### src/rtl/pipeline_pkg.sv
// Shared constants for the RV32I pipeline control slice: opcodes, IF/ID select
// encodings, the NOP word and the hazard-controller FSM state encoding.
package pipeline_pkg;

    localparam logic [6:0] OPC_R     = 7'b0110011;
    localparam logic [6:0] OPC_I_ALU = 7'b0010011;
    localparam logic [6:0] OPC_LOAD  = 7'b0000011;
    localparam logic [6:0] OPC_S     = 7'b0100011;
    localparam logic [6:0] OPC_B     = 7'b1100011;
    localparam logic [6:0] OPC_JAL   = 7'b1101111;
    localparam logic [6:0] OPC_JALR  = 7'b1100111;
    localparam logic [6:0] OPC_LUI   = 7'b0110111;
    localparam logic [6:0] OPC_AUIPC = 7'b0010111;

    typedef logic [1:0] if_sel_t;
    localparam if_sel_t IF_SEL_FETCH  = 2'b00;
    localparam if_sel_t IF_SEL_NOP    = 2'b01;
    localparam if_sel_t IF_SEL_FREEZE = 2'b10;

    // ADD x0,x0,x0
    localparam logic [31:0] NOP_WORD = 32'h0000_0033;

    typedef logic [1:0] ctrl_state_t;
    localparam ctrl_state_t ST_RUN   = 2'd0;
    localparam ctrl_state_t ST_STALL = 2'd1;
    localparam ctrl_state_t ST_FLUSH = 2'd2;

    function automatic logic uses_rs1(input logic [6:0] opc);
        return !((opc == OPC_LUI) || (opc == OPC_AUIPC) || (opc == OPC_JAL));
    endfunction

    function automatic logic uses_rs2(input logic [6:0] opc);
        return (opc == OPC_R) || (opc == OPC_S) || (opc == OPC_B);
    endfunction

endpackage

### src/rtl/pipeline_hazard_ctrl_if.sv
// Bundle between the hazard controller and the IF/ID/EX datapath: hazard
// sources from ID/EX in, fetch-stage and ID/EX control out.
interface pipeline_hazard_ctrl_if;
    import pipeline_pkg::*;

    logic [31:0] Instruction_Register_ID;
    logic [4:0]  Rd_EX;
    logic        Mem_Read_EX;
    logic        Branch_Taken_EX;
    logic [31:0] Branch_Target_EX;

    logic        Do_Stall;
    logic        Is_Branch_Taken;
    if_sel_t     MUX_IF_PM;
    logic [31:0] Jump_Address;
    logic        Bubble_EX;

    modport master (
        input  Instruction_Register_ID, Rd_EX, Mem_Read_EX,
               Branch_Taken_EX, Branch_Target_EX,
        output Do_Stall, Is_Branch_Taken, MUX_IF_PM, Jump_Address, Bubble_EX
    );

    modport slave (
        output Instruction_Register_ID, Rd_EX, Mem_Read_EX,
               Branch_Taken_EX, Branch_Target_EX,
        input  Do_Stall, Is_Branch_Taken, MUX_IF_PM, Jump_Address, Bubble_EX
    );

endinterface

### src/rtl/hazard_detect.sv
// Load-use hazard decode: flags an ID instruction that reads the register an
// EX-stage load is about to write.
module hazard_detect
    import pipeline_pkg::*;
(
    input  logic [31:0] instr,
    input  logic [4:0]  rd_ex,
    input  logic        mem_read_ex,
    output logic        hazard
);

    logic [6:0] opc;
    logic [4:0] rs1;
    logic [4:0] rs2;
    logic       use_rs1;
    logic       use_rs2;
    logic       unused_instr_bits;

    assign opc     = instr[6:0];
    assign rs1     = instr[19:15];
    assign rs2     = instr[24:20];
    assign use_rs1 = uses_rs1(opc);
    assign use_rs2 = uses_rs2(opc);

    // funct/immediate/rd fields play no part in the dependency check
    assign unused_instr_bits = ^{instr[31:25], instr[14:7]};

    assign hazard = mem_read_ex & (rd_ex != 5'd0) &
                    ((use_rs1 & (rs1 == rd_ex)) | (use_rs2 & (rs2 == rd_ex)));

endmodule

### src/rtl/pipeline_hazard_ctrl.sv
// Pipeline hazard controller: load-use stall and EX redirect/flush sequencing
// with Mealy outputs. Optional perf counters via PIPELINE_PERF_COUNTERS_EN.
module pipeline_hazard_ctrl
    import pipeline_pkg::*;
#(
    parameter int LOAD_USE_STALL      = 1,
    parameter int BRANCH_FLUSH_CYCLES = 1
)(
    input  logic Clock,
    input  logic Reset,
    pipeline_hazard_ctrl_if.master ctrl
`ifdef PIPELINE_PERF_COUNTERS_EN
    ,
    output logic [31:0] Stall_Count,
    output logic [31:0] Flush_Count
`endif
);

    localparam bit          STALL_EN   = (LOAD_USE_STALL > 1);
    localparam bit          FLUSH_EN   = (BRANCH_FLUSH_CYCLES > 1);
    localparam logic [1:0]  STALL_LAST = 2'(LOAD_USE_STALL - 2);
    localparam logic [1:0]  FLUSH_LAST = 2'(BRANCH_FLUSH_CYCLES - 2);

    ctrl_state_t state;
    ctrl_state_t state_nxt;
    logic [1:0]  cnt;
    logic        cnt_clr;
    logic        cnt_inc;
    logic        hazard;

    logic        do_stall;
    logic        is_branch_taken;
    if_sel_t     mux_sel;
    logic [31:0] jump_address;
    logic        bubble_ex;

    hazard_detect u_hazard_detect (
        .instr       (ctrl.Instruction_Register_ID),
        .rd_ex       (ctrl.Rd_EX),
        .mem_read_ex (ctrl.Mem_Read_EX),
        .hazard      (hazard)
    );

    // Outputs are forced low while Reset is held so a live hazard cannot leak out
    always_comb begin
        do_stall        = 1'b0;
        is_branch_taken = 1'b0;
        mux_sel         = IF_SEL_FETCH;
        jump_address    = 32'd0;
        bubble_ex       = 1'b0;
        state_nxt       = state;
        cnt_clr         = 1'b0;
        cnt_inc         = 1'b0;

        if (Reset) begin
            if (state == ST_FLUSH) begin
                do_stall = 1'b1;
                mux_sel  = IF_SEL_NOP;
                if (cnt == FLUSH_LAST) state_nxt = ST_RUN;
                else                   cnt_inc   = 1'b1;
            end else if (ctrl.Branch_Taken_EX) begin
                is_branch_taken = 1'b1;
                jump_address    = ctrl.Branch_Target_EX;
                mux_sel         = IF_SEL_NOP;
                bubble_ex       = 1'b1;
                state_nxt       = FLUSH_EN ? ST_FLUSH : ST_RUN;
                cnt_clr         = 1'b1;
            end else if ((state == ST_STALL) || hazard) begin
                do_stall  = 1'b1;
                mux_sel   = IF_SEL_FREEZE;
                bubble_ex = 1'b1;
                if (state == ST_STALL) begin
                    if (cnt == STALL_LAST) state_nxt = ST_RUN;
                    else                   cnt_inc   = 1'b1;
                end else begin
                    state_nxt = STALL_EN ? ST_STALL : ST_RUN;
                    cnt_clr   = 1'b1;
                end
            end
        end
    end

    always_ff @(posedge Clock or negedge Reset) begin
        if (!Reset) begin
            state <= ST_RUN;
            cnt   <= 2'd0;
        end else begin
            state <= state_nxt;
            if (cnt_clr)
                cnt <= 2'd0;
            else if (cnt_inc)
                cnt <= (cnt == 2'b11) ? cnt : cnt + 2'd1;
        end
    end

    assign ctrl.Do_Stall        = do_stall;
    assign ctrl.Is_Branch_Taken = is_branch_taken;
    assign ctrl.MUX_IF_PM       = mux_sel;
    assign ctrl.Jump_Address    = jump_address;
    assign ctrl.Bubble_EX       = bubble_ex;

`ifdef PIPELINE_PERF_COUNTERS_EN
    always_ff @(posedge Clock or negedge Reset) begin
        if (!Reset) begin
            Stall_Count <= 32'd0;
            Flush_Count <= 32'd0;
        end else begin
            if (do_stall && (mux_sel == IF_SEL_FREEZE))
                Stall_Count <= Stall_Count + 32'd1;
            if (mux_sel == IF_SEL_NOP)
                Flush_Count <= Flush_Count + 32'd1;
        end
    end
`endif

endmodule
### src/flat_wrapper.sv
// flat-port wrapper written by rule: the top's interface ports become plain ports
module pipeline_hazard_ctrl_flat import pipeline_pkg::*;
#(
    parameter int LOAD_USE_STALL      = 1,
    parameter int BRANCH_FLUSH_CYCLES = 1
)
  (Clock, Reset, ctrl_Instruction_Register_ID, ctrl_Rd_EX, ctrl_Mem_Read_EX, ctrl_Branch_Taken_EX, ctrl_Branch_Target_EX, ctrl_Do_Stall, ctrl_Is_Branch_Taken, ctrl_MUX_IF_PM, ctrl_Jump_Address, ctrl_Bubble_EX);
  pipeline_hazard_ctrl_if ctrl_i ();
  input  logic Clock;
  input  logic Reset;
  input wire logic [$bits(ctrl_i.Instruction_Register_ID)-1:0] ctrl_Instruction_Register_ID;
  input wire logic [$bits(ctrl_i.Rd_EX)-1:0] ctrl_Rd_EX;
  input wire logic [$bits(ctrl_i.Mem_Read_EX)-1:0] ctrl_Mem_Read_EX;
  input wire logic [$bits(ctrl_i.Branch_Taken_EX)-1:0] ctrl_Branch_Taken_EX;
  input wire logic [$bits(ctrl_i.Branch_Target_EX)-1:0] ctrl_Branch_Target_EX;
  output wire logic [$bits(ctrl_i.Do_Stall)-1:0] ctrl_Do_Stall;
  output wire logic [$bits(ctrl_i.Is_Branch_Taken)-1:0] ctrl_Is_Branch_Taken;
  output wire logic [$bits(ctrl_i.MUX_IF_PM)-1:0] ctrl_MUX_IF_PM;
  output wire logic [$bits(ctrl_i.Jump_Address)-1:0] ctrl_Jump_Address;
  output wire logic [$bits(ctrl_i.Bubble_EX)-1:0] ctrl_Bubble_EX;
  assign ctrl_i.Instruction_Register_ID = ctrl_Instruction_Register_ID;
  assign ctrl_i.Rd_EX = ctrl_Rd_EX;
  assign ctrl_i.Mem_Read_EX = ctrl_Mem_Read_EX;
  assign ctrl_i.Branch_Taken_EX = ctrl_Branch_Taken_EX;
  assign ctrl_i.Branch_Target_EX = ctrl_Branch_Target_EX;
  assign ctrl_Do_Stall = ctrl_i.Do_Stall;
  assign ctrl_Is_Branch_Taken = ctrl_i.Is_Branch_Taken;
  assign ctrl_MUX_IF_PM = ctrl_i.MUX_IF_PM;
  assign ctrl_Jump_Address = ctrl_i.Jump_Address;
  assign ctrl_Bubble_EX = ctrl_i.Bubble_EX;
  pipeline_hazard_ctrl #(.LOAD_USE_STALL(LOAD_USE_STALL), .BRANCH_FLUSH_CYCLES(BRANCH_FLUSH_CYCLES)) u_core (.Clock(Clock), .Reset(Reset), .ctrl(ctrl_i));
endmodule
### config.mk
export PLATFORM = asap7
export DESIGN_NAME = pipeline_hazard_ctrl_flat
export DESIGN_NICKNAME = d
export VERILOG_FILES = /design/src/rtl/pipeline_pkg.sv /design/src/rtl/pipeline_hazard_ctrl_if.sv /design/src/rtl/hazard_detect.sv /design/src/rtl/pipeline_hazard_ctrl.sv /design/src/flat_wrapper.sv
export SDC_FILE = /design/constraint.sdc
export NUM_CORES = 1
export LEC_CHECK = 0
export BUFFER_PORTS_ARGS = -buffer_cell BUFx2_ASAP7_75t_R
export CORE_MARGIN = 2
export CORE_UTILIZATION = 37
export CORNER = WC
export DETAILED_ROUTE_END_ITERATION = 12
export GPL_TIMING_DRIVEN = 0
export PLACE_DENSITY_LB_ADDON = 0.1
export SLEW_MARGIN = 5
export SYNTH_ARGS = -nofsm -noshare
export SYNTH_HDL_FRONTEND = slang
export SYNTH_SLANG_ARGS = --single-unit
### constraint.sdc
# times in ps, capacitances in fF
create_clock -name Clock -period 680 [get_ports Clock]
set_clock_uncertainty 10 [all_clocks]
set_input_delay 136 -clock Clock [delete_from_list [all_inputs] [get_ports Clock]]
set_output_delay 136 -clock Clock [all_outputs]
set_load 0.5 [all_outputs]
* After elaboration in Yosys (flattened, before gate mapping) *
Index checks and enable logic that the tools add are counted.

word-level totals
  input port bits = 73
  word-level logic and storage cells = 67
  register bits after elaboration = 4
  output and inout port bits = 37

operators by class
  reductions and logical operators = 11
  mux-type cells = 36
  add/sub/neg operators = 1
  equal/unequal tests = 12
  bitwise operators = 5

operator list
  kind                                           count
  2-to-1 mux 32 bit                              3
  2-to-1 mux 2 bit                               12
  == test 7 x 6 -> 1 bit, second input constant  3
  2-to-1 mux 1 bit                               21
  == test 7 bit, second input constant           2
  == test 5 bit                                  2
  == test 7 x 5 -> 1 bit, second input constant  1
  logical OR 1 bit                               5
  nonzero test 5 bit                             1
  bitwise AND 1 bit                              4
  == test 2 bit, second input constant           2
  AND reduction 2 bit                            2
  nonzero test 3 bit                             1
  adder 2 x 1 -> 2 bit, second input constant    1
  == test 2 x 1 -> 1 bit, second input constant  1
  != test 2 x 1 -> 1 bit, second input constant  1
  nonzero test 2 bit                             1
  logical NOT 1 bit                              1
  bitwise OR 1 bit                               1

* Longest topological paths before layout *
Gate-level depths: netlist (run 1).

  word-level depth = 14
  mapped depth = 6
  depth with buffers taken out = 5

* Modules after synthesis *
A second synthesis (run 1) with hierarchy kept.

second synthesis, totals
  cell total of the unflattened synthesis = 103
  area, all modules = 11.358 um^2

modules (own cells, without submodules)
  module                cells each  seq. area each (um^2)  area each (um^2)  instances
  pipeline_hazard_ctrl  79          1.516                  8.325             1
  hazard_detect         24          0.000                  3.033             1

* Worst setup path after synthesis (run 1) *
Ideal clock, no wire load.

  kind = input -> output
  from = in ctrl_Instruction_Register_ID[21]
  to = out ctrl_Do_Stall
  arrival = 393.9 ps
  required time = 534.0 ps
  setup slack = 140.1 ps
  path buffers = 0
  cell stages on the path = 5
  cell sequence = XOR2x2 OR5x1 OR5x1 OA31x2 AOI221x1

between the ends
  word-level cells in the longest chain between the ends = 9

ends and longest elaborated chain
  item               line                        source
  from (decl)        flat_wrapper.sv:11          input wire logic [$bits(ctrl_i.Instruction_Register_ID)-1:0] ctrl_Instruction_Register_ID;
  == test 5 bit      hazard_detect.sv:29         ((use_rs1 & (rs1 == rd_ex)) | (use_rs2 & (rs2 == rd_ex)));
  bitwise AND 1 bit  hazard_detect.sv:29
  bitwise OR 1 bit   hazard_detect.sv:29
  bitwise AND 1 bit  hazard_detect.sv:28         assign hazard = mem_read_ex & (rd_ex != 5'd0) &
  logical OR 1 bit   pipeline_hazard_ctrl.sv:68  end else if ((state == ST_STALL) || hazard) begin
  2-to-1 mux 1 bit   pipeline_hazard_ctrl.sv:68
  2-to-1 mux 1 bit   pipeline_hazard_ctrl.sv:61  end else if (ctrl.Branch_Taken_EX) begin
  2-to-1 mux 1 bit   pipeline_hazard_ctrl.sv:56  if (state == ST_FLUSH) begin
  2-to-1 mux 1 bit   pipeline_hazard_ctrl.sv:55  if (Reset) begin
  to (decl)          flat_wrapper.sv:16          output wire logic [$bits(ctrl_i.Do_Stall)-1:0] ctrl_Do_Stall;

Every way passes these cells.

* Final worst setup path (run 1) *
  from = in ctrl_Rd_EX[0]
  to = out ctrl_Do_Stall

between the ends
  word-level cells in the longest chain between the ends = 9
  elaborated cells on any way between the ends = 13
  those cells by class = eq/ne (2); mux (4); bitwise (5); reduce/logical (2)

ends and longest elaborated chain
  item                 line                        source
  from (decl)          flat_wrapper.sv:12          input wire logic [$bits(ctrl_i.Rd_EX)-1:0] ctrl_Rd_EX;
  == test 5 bit        hazard_detect.sv:29
  bitwise AND 1 bit    hazard_detect.sv:29
  bitwise OR 1 bit     hazard_detect.sv:29
  bitwise AND 1 bit *  hazard_detect.sv:28
  logical OR 1 bit *   pipeline_hazard_ctrl.sv:68
  2-to-1 mux 1 bit *   pipeline_hazard_ctrl.sv:68
  2-to-1 mux 1 bit *   pipeline_hazard_ctrl.sv:61
  2-to-1 mux 1 bit *   pipeline_hazard_ctrl.sv:56
  2-to-1 mux 1 bit *   pipeline_hazard_ctrl.sv:55

Mark *: on every way between the ends. The rest lies on a longest branch, timed or not.

==> results of run 1 <==
-- sequential cells by signal, indices dropped and copies added (netlist names) --
register / flops
u_core.state: 2
u_core.cnt: 2
-- final cells by class --
type | instances | area [sq um]
flip-flops and latches | 4 | 1.52
plain buffers | 5 | 0.510
clock buffers | 3 | 0.219
tie cells | 4 | 0.175
well taps | 38 | 1.11
fillers | 146 | 8.38
repair buffers | 94 | 6.85
multi-input cells | 78 | 8.50
inverters | 10 | 0.437
-- cell families (layout without fill, tap and decap cells) --
| group | Yosys count | in the layout | synth area share |
|---|---|---|---|
| flip-flops | 4 | 4 | 0.138 |
| other | 1 | 4 | 0.00397 |
| buffers and inverters | 15 | 112 | 0.0861 |
| XOR/XNOR | 10 | 10 | 0.147 |
| AND/OR/NAND/NOR | 51 | 51 | 0.424 |
| AO/OA/AOI/OAI | 17 | 17 | 0.201 |
-- layer usage --
layer  track usage  up-vias  share of wire
M2           0.118      590           0.39
M7               0        -              0
M6               0        0              0
M4          0.0433       35           0.17
M3          0.0941      111           0.36
M1               -      519              -
M5          0.0235        0          0.073
-- synthesized netlist by cell type (all sizes together) --
| library cell | count |
|---|---|
| NOR2 | 2 |
| AOI221 | 1 |
| AND3 | 1 |
| NAND2 | 5 |
| AO22 | 1 |
| XOR2 | 7 |
| AOI21 | 3 |
| OR5 | 4 |
| AND2 | 35 |
| AOI211 | 1 |
| OAI22 | 1 |
| OA211 | 3 |
| OA31 | 1 |
| DFFASRHQN | 4 |
| AND4 | 1 |
| OAI21 | 2 |
| INV | 10 |
| TIEHI | 1 |
| OR3 | 2 |
| NOR3 | 1 |
| AO21 | 3 |
| BUF | 5 |
| AO221 | 1 |
| XNOR2 | 3 |
-- worst max-delay path, delay by kind of cell --
kind	cells	cell delay (ps)
xor+xnor	1	39
compound gates	2	86
simple gates	2	145
buf+inv	2	64
-- worst min path at each step --
stage	slack [ps]	cells after the start	to	start
5_1_grt	77	1	u_core.state[1]	Reset
6_report	78	1	u_core.state[1]	Reset
3_3_place_gp	106	2	u_core.state[1]	u_core.state[1]
3_5_place_dp	108	2	u_core.state[1]	u_core.state[1]
2_1_floorplan	98	0	u_core.cnt[0]	Reset
4_1_cts	77	1	u_core.state[1]	Reset
-- report_power, final --
part           internal (mW)  switching, mW
sequential           0.00832        0.00242
clock                0.00344        0.00187
combinational         0.0245         0.0149
==> flow_metrics.tcl, run 1 <==
set metrics [dict create \
    status "complete, no violations" \
    grt_pass1_wl_um 645 \
    r2r-start "u_core.state[1]" \
    synthCells 98 \
    clk-insertion-delay-late_ps 48 \
    grt-ovfl-total 0 \
    relSlewSlack 0.750 \
    place_ws_ps 61.1 \
    synth.avg_cell_area_sq_um 0.112 \
    die_h_um 9.45 \
    post-cts-setup-buffer-count 0 \
    setup_viol 0 \
    dr.pass1.iters 2 \
    synth_warnings 1 \
    min_period_over_period 0.909 \
    dieArea_sq_um 89.4 \
    crit_type "in2out" \
    crit_path_end_kind "output port" \
    post_dp_cell_area_sq_um 19.1 \
    yosys-top-cells-area "AND2x2 (28%), DFFASRHQNx1 (14%), XOR2x2 (8.7%)" \
    dpl.hpwl_um 416 \
    numClockSinks 4 \
    rsz0062_at_grt "false" \
    cts_resized 0 \
    r2r_slack_ps 271 \
    final_common_cell "BUFx2" \
    finalMaxSlewViolations 0 \
    num_vias 1255 \
    finalNonFillerCells 236 \
    crit_fanout 7 \
    hold_path_class "in2async" \
    arrival_ps 472 \
    synth_top_cell_area_share 0.278 \
    fin_hold_ws_ps 78.0 \
    synth_top_area_cell "AND2x2" \
    wirelength_um 441 \
    numCtsBuffers 3 \
    clock-root-buffer "BUFx2" \
    die_width_um 9.45 \
    ys_types 26 \
    cts_tree "done" \
    crit_chain "BUFx2, XOR2x1, OR5x1, OR5x1, OA31x2, AOI221x1, BUFx2" \
    cellPowerDensity_mw_per_mm2 2890 \
    gp_congestion 0.494 \
    fin_util 0.697 \
    clk_pin_slew_ps 14 \
    worst_slack_ps 62.1 \
    initial_core_util 0.397 \
    io-pin-count 110 \
    cts_hold_buffers 0 \
    finalPower_mw 0.0558 \
    vias_per_cell 5.32 \
    reg2reg_to "u_core.cnt[0]" \
    antenna_cells 0 \
    cts_max_level 1 \
    final_area_sq_um 19.3 \
    final_antenna_net_count 0 \
    drv_cap 0 \
    cts_buffer_depth 2 \
    drive_above_1_share 0.758 \
    cp_slowest_cell "OR5x1" \
    cp-endpoint "ctrl_Do_Stall" \
    fin_nets 273 \
    startpoint "ctrl_Rd_EX[0]" \
    critPathMaxStageDelay_ps 73 \
    core_sq_um 27.7 \
    syn_area_sq_um 11.0 \
    worstMarginPinSlew_ps 80.0 \
    ys_seq_elements 4 \
    layout_common_cells "BUFx2 (100), AND2x2 (35), INVx1 (10), XOR2x2 (6), NAND2x1 (5)" \
    post_drt_wl_per_cell_um 1.87 \
    wl_m4_um 75 \
    startpoint_type "input pin" \
    place_inst 233 \
    tns_ps 0 \
    worst_r2r_path_depth 6 \
    vdd_drop_max_mv 1.79 \
    fin_crit_ps 618 \
    fmax_mhz 1620 \
    p_leak_nw 278 \
    finalHoldViolations 0 \
    ys_seq_area_frac 0.138 \
    grt_pass1_vias 1213 \
    io_buffers 94 \
    drt_iter0_drc 20 \
    grtUsageTotal 0.0563 \
    grt_max_degree 11 \
    num_rows 19 \
    critical_path_required_ps 534 \
    wl_m2_um 173 \
    area_delta_synth_final_pct 75.5 \
    drcViolationCount 0 \
    wl_m3_um 160 \
]
No activity file was read; power rests on OpenSTA's default activity.
==> run 2, diff against run 1 <==
--- a/config.mk
+++ b/config.mk
@@ -9,10 +9,13 @@
 export CORE_MARGIN = 2
 export CORE_UTILIZATION = 37
 export CORNER = WC
+export CTS_CLUSTER_SIZE = 8
 export DETAILED_ROUTE_END_ITERATION = 12
 export GPL_TIMING_DRIVEN = 0
 export PLACE_DENSITY_LB_ADDON = 0.1
 export SLEW_MARGIN = 5
 export SYNTH_ARGS = -nofsm -noshare
 export SYNTH_HDL_FRONTEND = slang
+export SYNTH_HIERARCHICAL = 1
+export SYNTH_MINIMUM_KEEP_SIZE = 0
 export SYNTH_SLANG_ARGS = --single-unit
==> run 2 against run 1 <==
Flip-flop and latch count unchanged. Core utilization grew 0.56 points. Synthesized area up 3.2%. Final cell count up 2.1%. Critical path depth increased by 2.
==> flow_metrics.tcl, run 2 <==
set metrics [dict create \
    synth_most_common_cell "AND2x2" \
    crit_type "in2out" \
    arrival_ps 502 \
    vias_per_cell 5.37 \
    cts_buffer_depth 2 \
    io-pin-count 110 \
    die_width_um 9.54 \
    relSlewSlack 0.694 \
    place_ws_ps 31.7 \
    cts_max_level 1 \
    grt_pass1_vias 1295 \
    grtUsagem2 0.110 \
    cellPowerDensity_mw_per_mm2 2380 \
    yosys-top-cells-area "AND2x2 (27%), DFFASRHQNx1 (13%), XOR2x2 (7.1%)" \
    cts_tree "done" \
    hold_path_class "in2async" \
    setup_viol 0 \
    dieArea_sq_um 91.0 \
    reg2reg_to "u_core/cnt[1]" \
    synth_top_area_cell "AND2x2" \
    status "complete, no violations" \
    rsz0062_at_grt "false" \
    syn_area_sq_um 11.4 \
    synth_top_cell_area_share 0.270 \
    worst_r2r_path_depth 5 \
    final_common_cell "BUFx2" \
    grtUsageTotal 0.0572 \
    clk_pin_slew_ps 16 \
    wl_m2_um 149 \
    gp_congestion 0.505 \
    final_antenna_net_count 0 \
    fmax_mhz 1540 \
    wl_m4_um 90 \
    use_m4 0.0380 \
    synth_warnings 34 \
    post_drt_wl_per_cell_um 1.88 \
    grtUsagem3 0.0924 \
    antenna_cells 0 \
    grt_max_degree 11 \
    ys_seq_elements 4 \
    fin_crit_ps 648 \
    r2r-start "u_core/state[1]" \
    drv_cap 0 \
    wl_m3_um 153 \
    crit_path_end_kind "output port" \
    clk-insertion-delay-late_ps 51 \
    ys_seq_area_frac 0.134 \
    cts_hold_buffers 0 \
    vdd_drop_max_mv 0.970 \
    dpl.hpwl_um 429 \
    synth.avg_cell_area_sq_um 0.110 \
    io_buffers 94 \
    ys_types 29 \
    worstMarginPinSlew_ps 97.8 \
    ys.flop_type "DFFASRHQNx1" \
    numClockSinks 4 \
    p_leak_nw 288 \
    dr.pass1.iters 4 \
    initial_core_util 0.406 \
    clock-root-buffer "BUFx2" \
    netlist_top_cells_count "AND2x2 (35), INVx1 (6), AO21x1 (5), OA21x2 (5), XOR2x2 (5)" \
    place_inst 238 \
    startpoint_type "input pin" \
    num_rows 19 \
    grt_pass1_wl_um 661 \
    drt_iter0_drc 21 \
    die_h_um 9.54 \
    cts_resized 0 \
    crit_fanout 7 \
    num_vias 1294 \
    fin_util 0.703 \
    critical_path_required_ps 534 \
    drcViolationCount 0 \
    finalHoldViolations 0 \
    finalMaxSlewViolations 0 \
    wirelength_um 454 \
    r2r_slack_ps 295 \
    worst_slack_ps 31.8 \
    async_flop_share 1.00 \
    synthCells 103 \
    post-cts-setup-buffer-count 0 \
    area_delta_synth_final_pct 73.2 \
    grt-ovfl-total 0 \
    numCtsBuffers 3 \
    finalNonFillerCells 241 \
    drive_above_1_share 0.788 \
    top_usage_layer "M2" \
    layout_common_cells "BUFx2 (99), AND2x2 (35), INVx1 (6)" \
    top_regs "u_core/cnt (2), u_core/state (2)" \
    fin_nets 278 \
    tns_ps 0 \
    fillers 151 \
    min_period_over_period 0.953 \
    core_sq_um 28.0 \
]
## run 2: changes by cell type in the layout (fill, tap and decap cells not counted), sizes merged, moves of 2 or more
cell   delta
AO21      +2
AND3      +3
OR4       +2
OA21      +5
AND5      +2
INV       -3
XNOR2     +2
XOR2      -2
OR5       -2
NAND2     -2
## run 2: metal layers
| metal | share of wire | up-vias |
|---|---|---|
| M2 | 0.33 | 592 |
| M3 | 0.34 | 123 |
| M6 | 0 | 0 |
| M1 | - | 537 |
| M5 | 0.13 | 2 |
| M4 | 0.20 | 40 |
| M7 | 0 | - |
## run 2: logic make-up (layout without fill, tap and decap cells)
| kind of cell | count (synthesis) | in the layout | synth area share |
|---|---|---|---|
| other cells | 1 | 4 | 0.00385 |
| buf+inv | 13 | 110 | 0.0822 |
| fa+ha+maj | 1 | 1 | 0.0116 |
| xor+xnor | 10 | 10 | 0.144 |
| flops | 4 | 4 | 0.134 |
| compound gates | 18 | 18 | 0.176 |
| simple gates | 56 | 56 | 0.449 |
## run 2: final cells by class
type	count	area, sq um	share of cell area
tie	4	0.175	0.00890
timing repair buffer	94	6.85	0.348
inverter	7	0.321	0.0163
clock buffer	3	0.219	0.0111
buffer	6	0.612	0.0311
tap	38	1.11	0.0563
sequential	4	1.52	0.0771
multi-input combinational	85	8.86	0.451
## run 2: worst max-delay path by stage
stage	startpoint	endpoint	slack (ps)
detailed placement	ctrl_Rd_EX[2]	ctrl_Bubble_EX	32
CTS	ctrl_Rd_EX[2]	ctrl_Bubble_EX	32
finish	ctrl_Rd_EX[2]	ctrl_Bubble_EX	32
global placement	ctrl_Rd_EX[2]	ctrl_Bubble_EX	34
floorplan	ctrl_Rd_EX[2]	ctrl_Bubble_EX	106
global route	ctrl_Rd_EX[2]	ctrl_Bubble_EX	23
## run 2: worst max-delay path: stages
cell	delay [ps]
BUFx2	28
XNOR2x1	33
AND5x1	62
AND5x1	62
OA211x2	42
BUFx6f	28
OA211x2	39
AO31x2	41
BUFx2	29
## run 2: report_power, final
group	total [mW]	switching [mW]	leakage [nW]	internal (mW)
Combinational	0.0312	0.0125	277	0.0185
Clock	0.00573	0.00228	2.83	0.00345
Sequential	0.00978	0.00255	8.37	0.00722
## run 2: stage by stage
step	hold WS (ps)	instance area, sq um	total power [mW]
after detailed placement	78.4	19.4	0.0413
after global routing	69.9	19.7	0.0490
after global placement	76.6	19.4	0.0407
after CTS	71.0	19.7	0.0470
after floorplan	73.4	11.5	0.0292
final	70.0	19.7	0.0468
==> run 3, diff against run 2 <==
--- a/config.mk
+++ b/config.mk
@@ -7,8 +7,9 @@
 export LEC_CHECK = 0
 export BUFFER_PORTS_ARGS = -buffer_cell BUFx2_ASAP7_75t_R
 export CORE_MARGIN = 2
-export CORE_UTILIZATION = 37
+export CORE_UTILIZATION = 38
 export CORNER = WC
+export CTS_BUF_LIST = BUFx4_ASAP7_75t_R
 export CTS_CLUSTER_SIZE = 8
 export DETAILED_ROUTE_END_ITERATION = 12
 export GPL_TIMING_DRIVEN = 0
==> run 3 against run 2 <==
Maximum frequency is 0.40% lower. Critical path depth is the same. Count of clock-buffer cells in the layout stayed put. Routed wire length rose by 4.6%. Sequential power decreased by 0.7%. Register-to-register slack got worse by 2 ps. Global-route usage increased by 0.35 points. Setup slack worse by 2.6 ps. Sequential share of layout area is essentially flat.
==> flow_metrics.tcl, run 3 (synthesized netlist as in run 2, its figures left out) <==
set metrics [dict create \
    status "complete, no violations" \
    place_ws_ps 28.5 \
    final_antenna_net_count 0 \
    setup_viol 0 \
    vias_per_cell 5.59 \
    numCtsBuffers 3 \
    grt_max_degree 11 \
    hold_path_class "in2async" \
    initial_core_util 0.410 \
    clk_pin_slew_ps 16 \
    finalMaxSlewViolations 0 \
    grt_pass1_vias 1284 \
    drive_above_1_share 0.788 \
    critical_path_required_ps 534 \
    dieArea_sq_um 89.6 \
    reg2reg_to "u_core/cnt[1]" \
    grtUsageTotal 0.0607 \
    worst_r2r_path_depth 5 \
    top_usage_layer "M2" \
    post_drt_wl_per_cell_um 1.97 \
    top_regs "u_core/cnt (2), u_core/state (2)" \
    arrival_ps 505 \
    finalHoldViolations 0 \
    startpoint_type "input pin" \
    worst_slack_ps 29.3 \
    grtUsagem2 0.129 \
    worstMarginPinSlew_ps 98.0 \
    relSlewSlack 0.694 \
    final_area_sq_um 19.8 \
    numClockSinks 4 \
    cts_hold_buffers 0 \
    layout_common_cells "BUFx2 (96), AND2x2 (35), INVx1 (6)" \
    core_sq_um 27.7 \
    fin_nets 278 \
    r2r-start "u_core/state[1]" \
    dr.pass1.iters 2 \
    crit_path_end_kind "output port" \
    io_buffers 94 \
    crit_type "in2out" \
    fmax_mhz 1540 \
    grt-ovfl-total 0 \
    r2r_slack_ps 293 \
    post-cts-setup-buffer-count 0 \
    drcViolationCount 0 \
    cts_resized 0 \
    grtUsagem3 0.0955 \
    min_period_over_period 0.957 \
    crit_fanout 7 \
    area_delta_synth_final_pct 73.9 \
    dpl.hpwl_um 441 \
    cellPowerDensity_mw_per_mm2 2520 \
    gp_congestion 0.500 \
    io-pin-count 110 \
    drt_iter0_drc 17 \
    antenna_cells 0 \
    grt_pass1_wl_um 687 \
    drv_cap 0 \
    cts_buffer_depth 2 \
    tns_ps 0 \
    p_leak_nw 290 \
    num_vias 1347 \
    num_rows 19 \
    vdd_drop_max_mv 1.07 \
    clock-root-buffer "BUFx4" \
    die_width_um 9.47 \
    wirelength_um 475 \
    use_m4 0.0356 \
    rsz0062_at_grt "false" \
    fin_crit_ps 651 \
    final_common_cell "BUFx2" \
    die_h_um 9.47 \
    cts_max_level 1 \
    clk-insertion-delay-late_ps 64 \
    cts_tree "done" \
    post_dp_cell_area_sq_um 19.4 \
]
[run 3: cell count changes in the layout (fill, tap and decap cells not counted)]
cell / change
BUFx4: +3
BUFx2: -3
[run 3: critical path, cell delays in order]
cell	delay [ps]
BUFx2	29
XNOR2x1	33
AND5x1	62
AND5x1	62
OA211x2	42
BUFx6f	29
OA211x2	39
AO31x2	42
BUFx2	29
[run 3: through the flow]
stage / util / hold WS (ps) / power, mW / std cells
2_1_floorplan: - / 73.4 / 0.0292 / 106
3_3_place_gp: 0.702 / 76.6 / 0.0407 / 238
3_5_place_dp: 0.702 / 76.7 / 0.0414 / 238
4_1_cts: 0.713 / 56.7 / 0.0501 / 241
5_1_grt: 0.713 / 57.3 / 0.0518 / 241
6_report: 0.713 / 56.9 / 0.0498 / 241
[run 3: where the power goes]
part	switching, mW	internal (mW)
registers	0.00249	0.00721
clock network	0.00245	0.00614
logic	0.0128	0.0185
total	0.0177	0.0318
[run 3: layout make-up]
cell class | instances | area, sq um
clock buffers | 3 | 0.306
fillers | 170 | 7.95
flip-flops and latches | 4 | 1.52
inverters | 7 | 0.321
repair buffers | 94 | 6.85
tie cells | 4 | 0.175
plain buffers | 6 | 0.612
multi-input cells | 85 | 8.86
well taps | 38 | 1.11
[run 3: worst max path at each step]
stage                   from        endpoint  slack [ps]
4_1_cts        ctrl_Rd_EX[2]  ctrl_Bubble_EX          28
3_3_place_gp   ctrl_Rd_EX[2]  ctrl_Bubble_EX          33
5_1_grt        ctrl_Rd_EX[2]  ctrl_Bubble_EX          20
2_1_floorplan  ctrl_Rd_EX[2]  ctrl_Bubble_EX         106
3_5_place_dp   ctrl_Rd_EX[2]  ctrl_Bubble_EX          29
6_report       ctrl_Rd_EX[2]  ctrl_Bubble_EX          29
[run 3: routing by layer]
layer  wire, um  vias up
M7            0        -
M6            0        0
M5           52        0
M4           78       43
M3          170      120
M2          174      646
M1            -      538
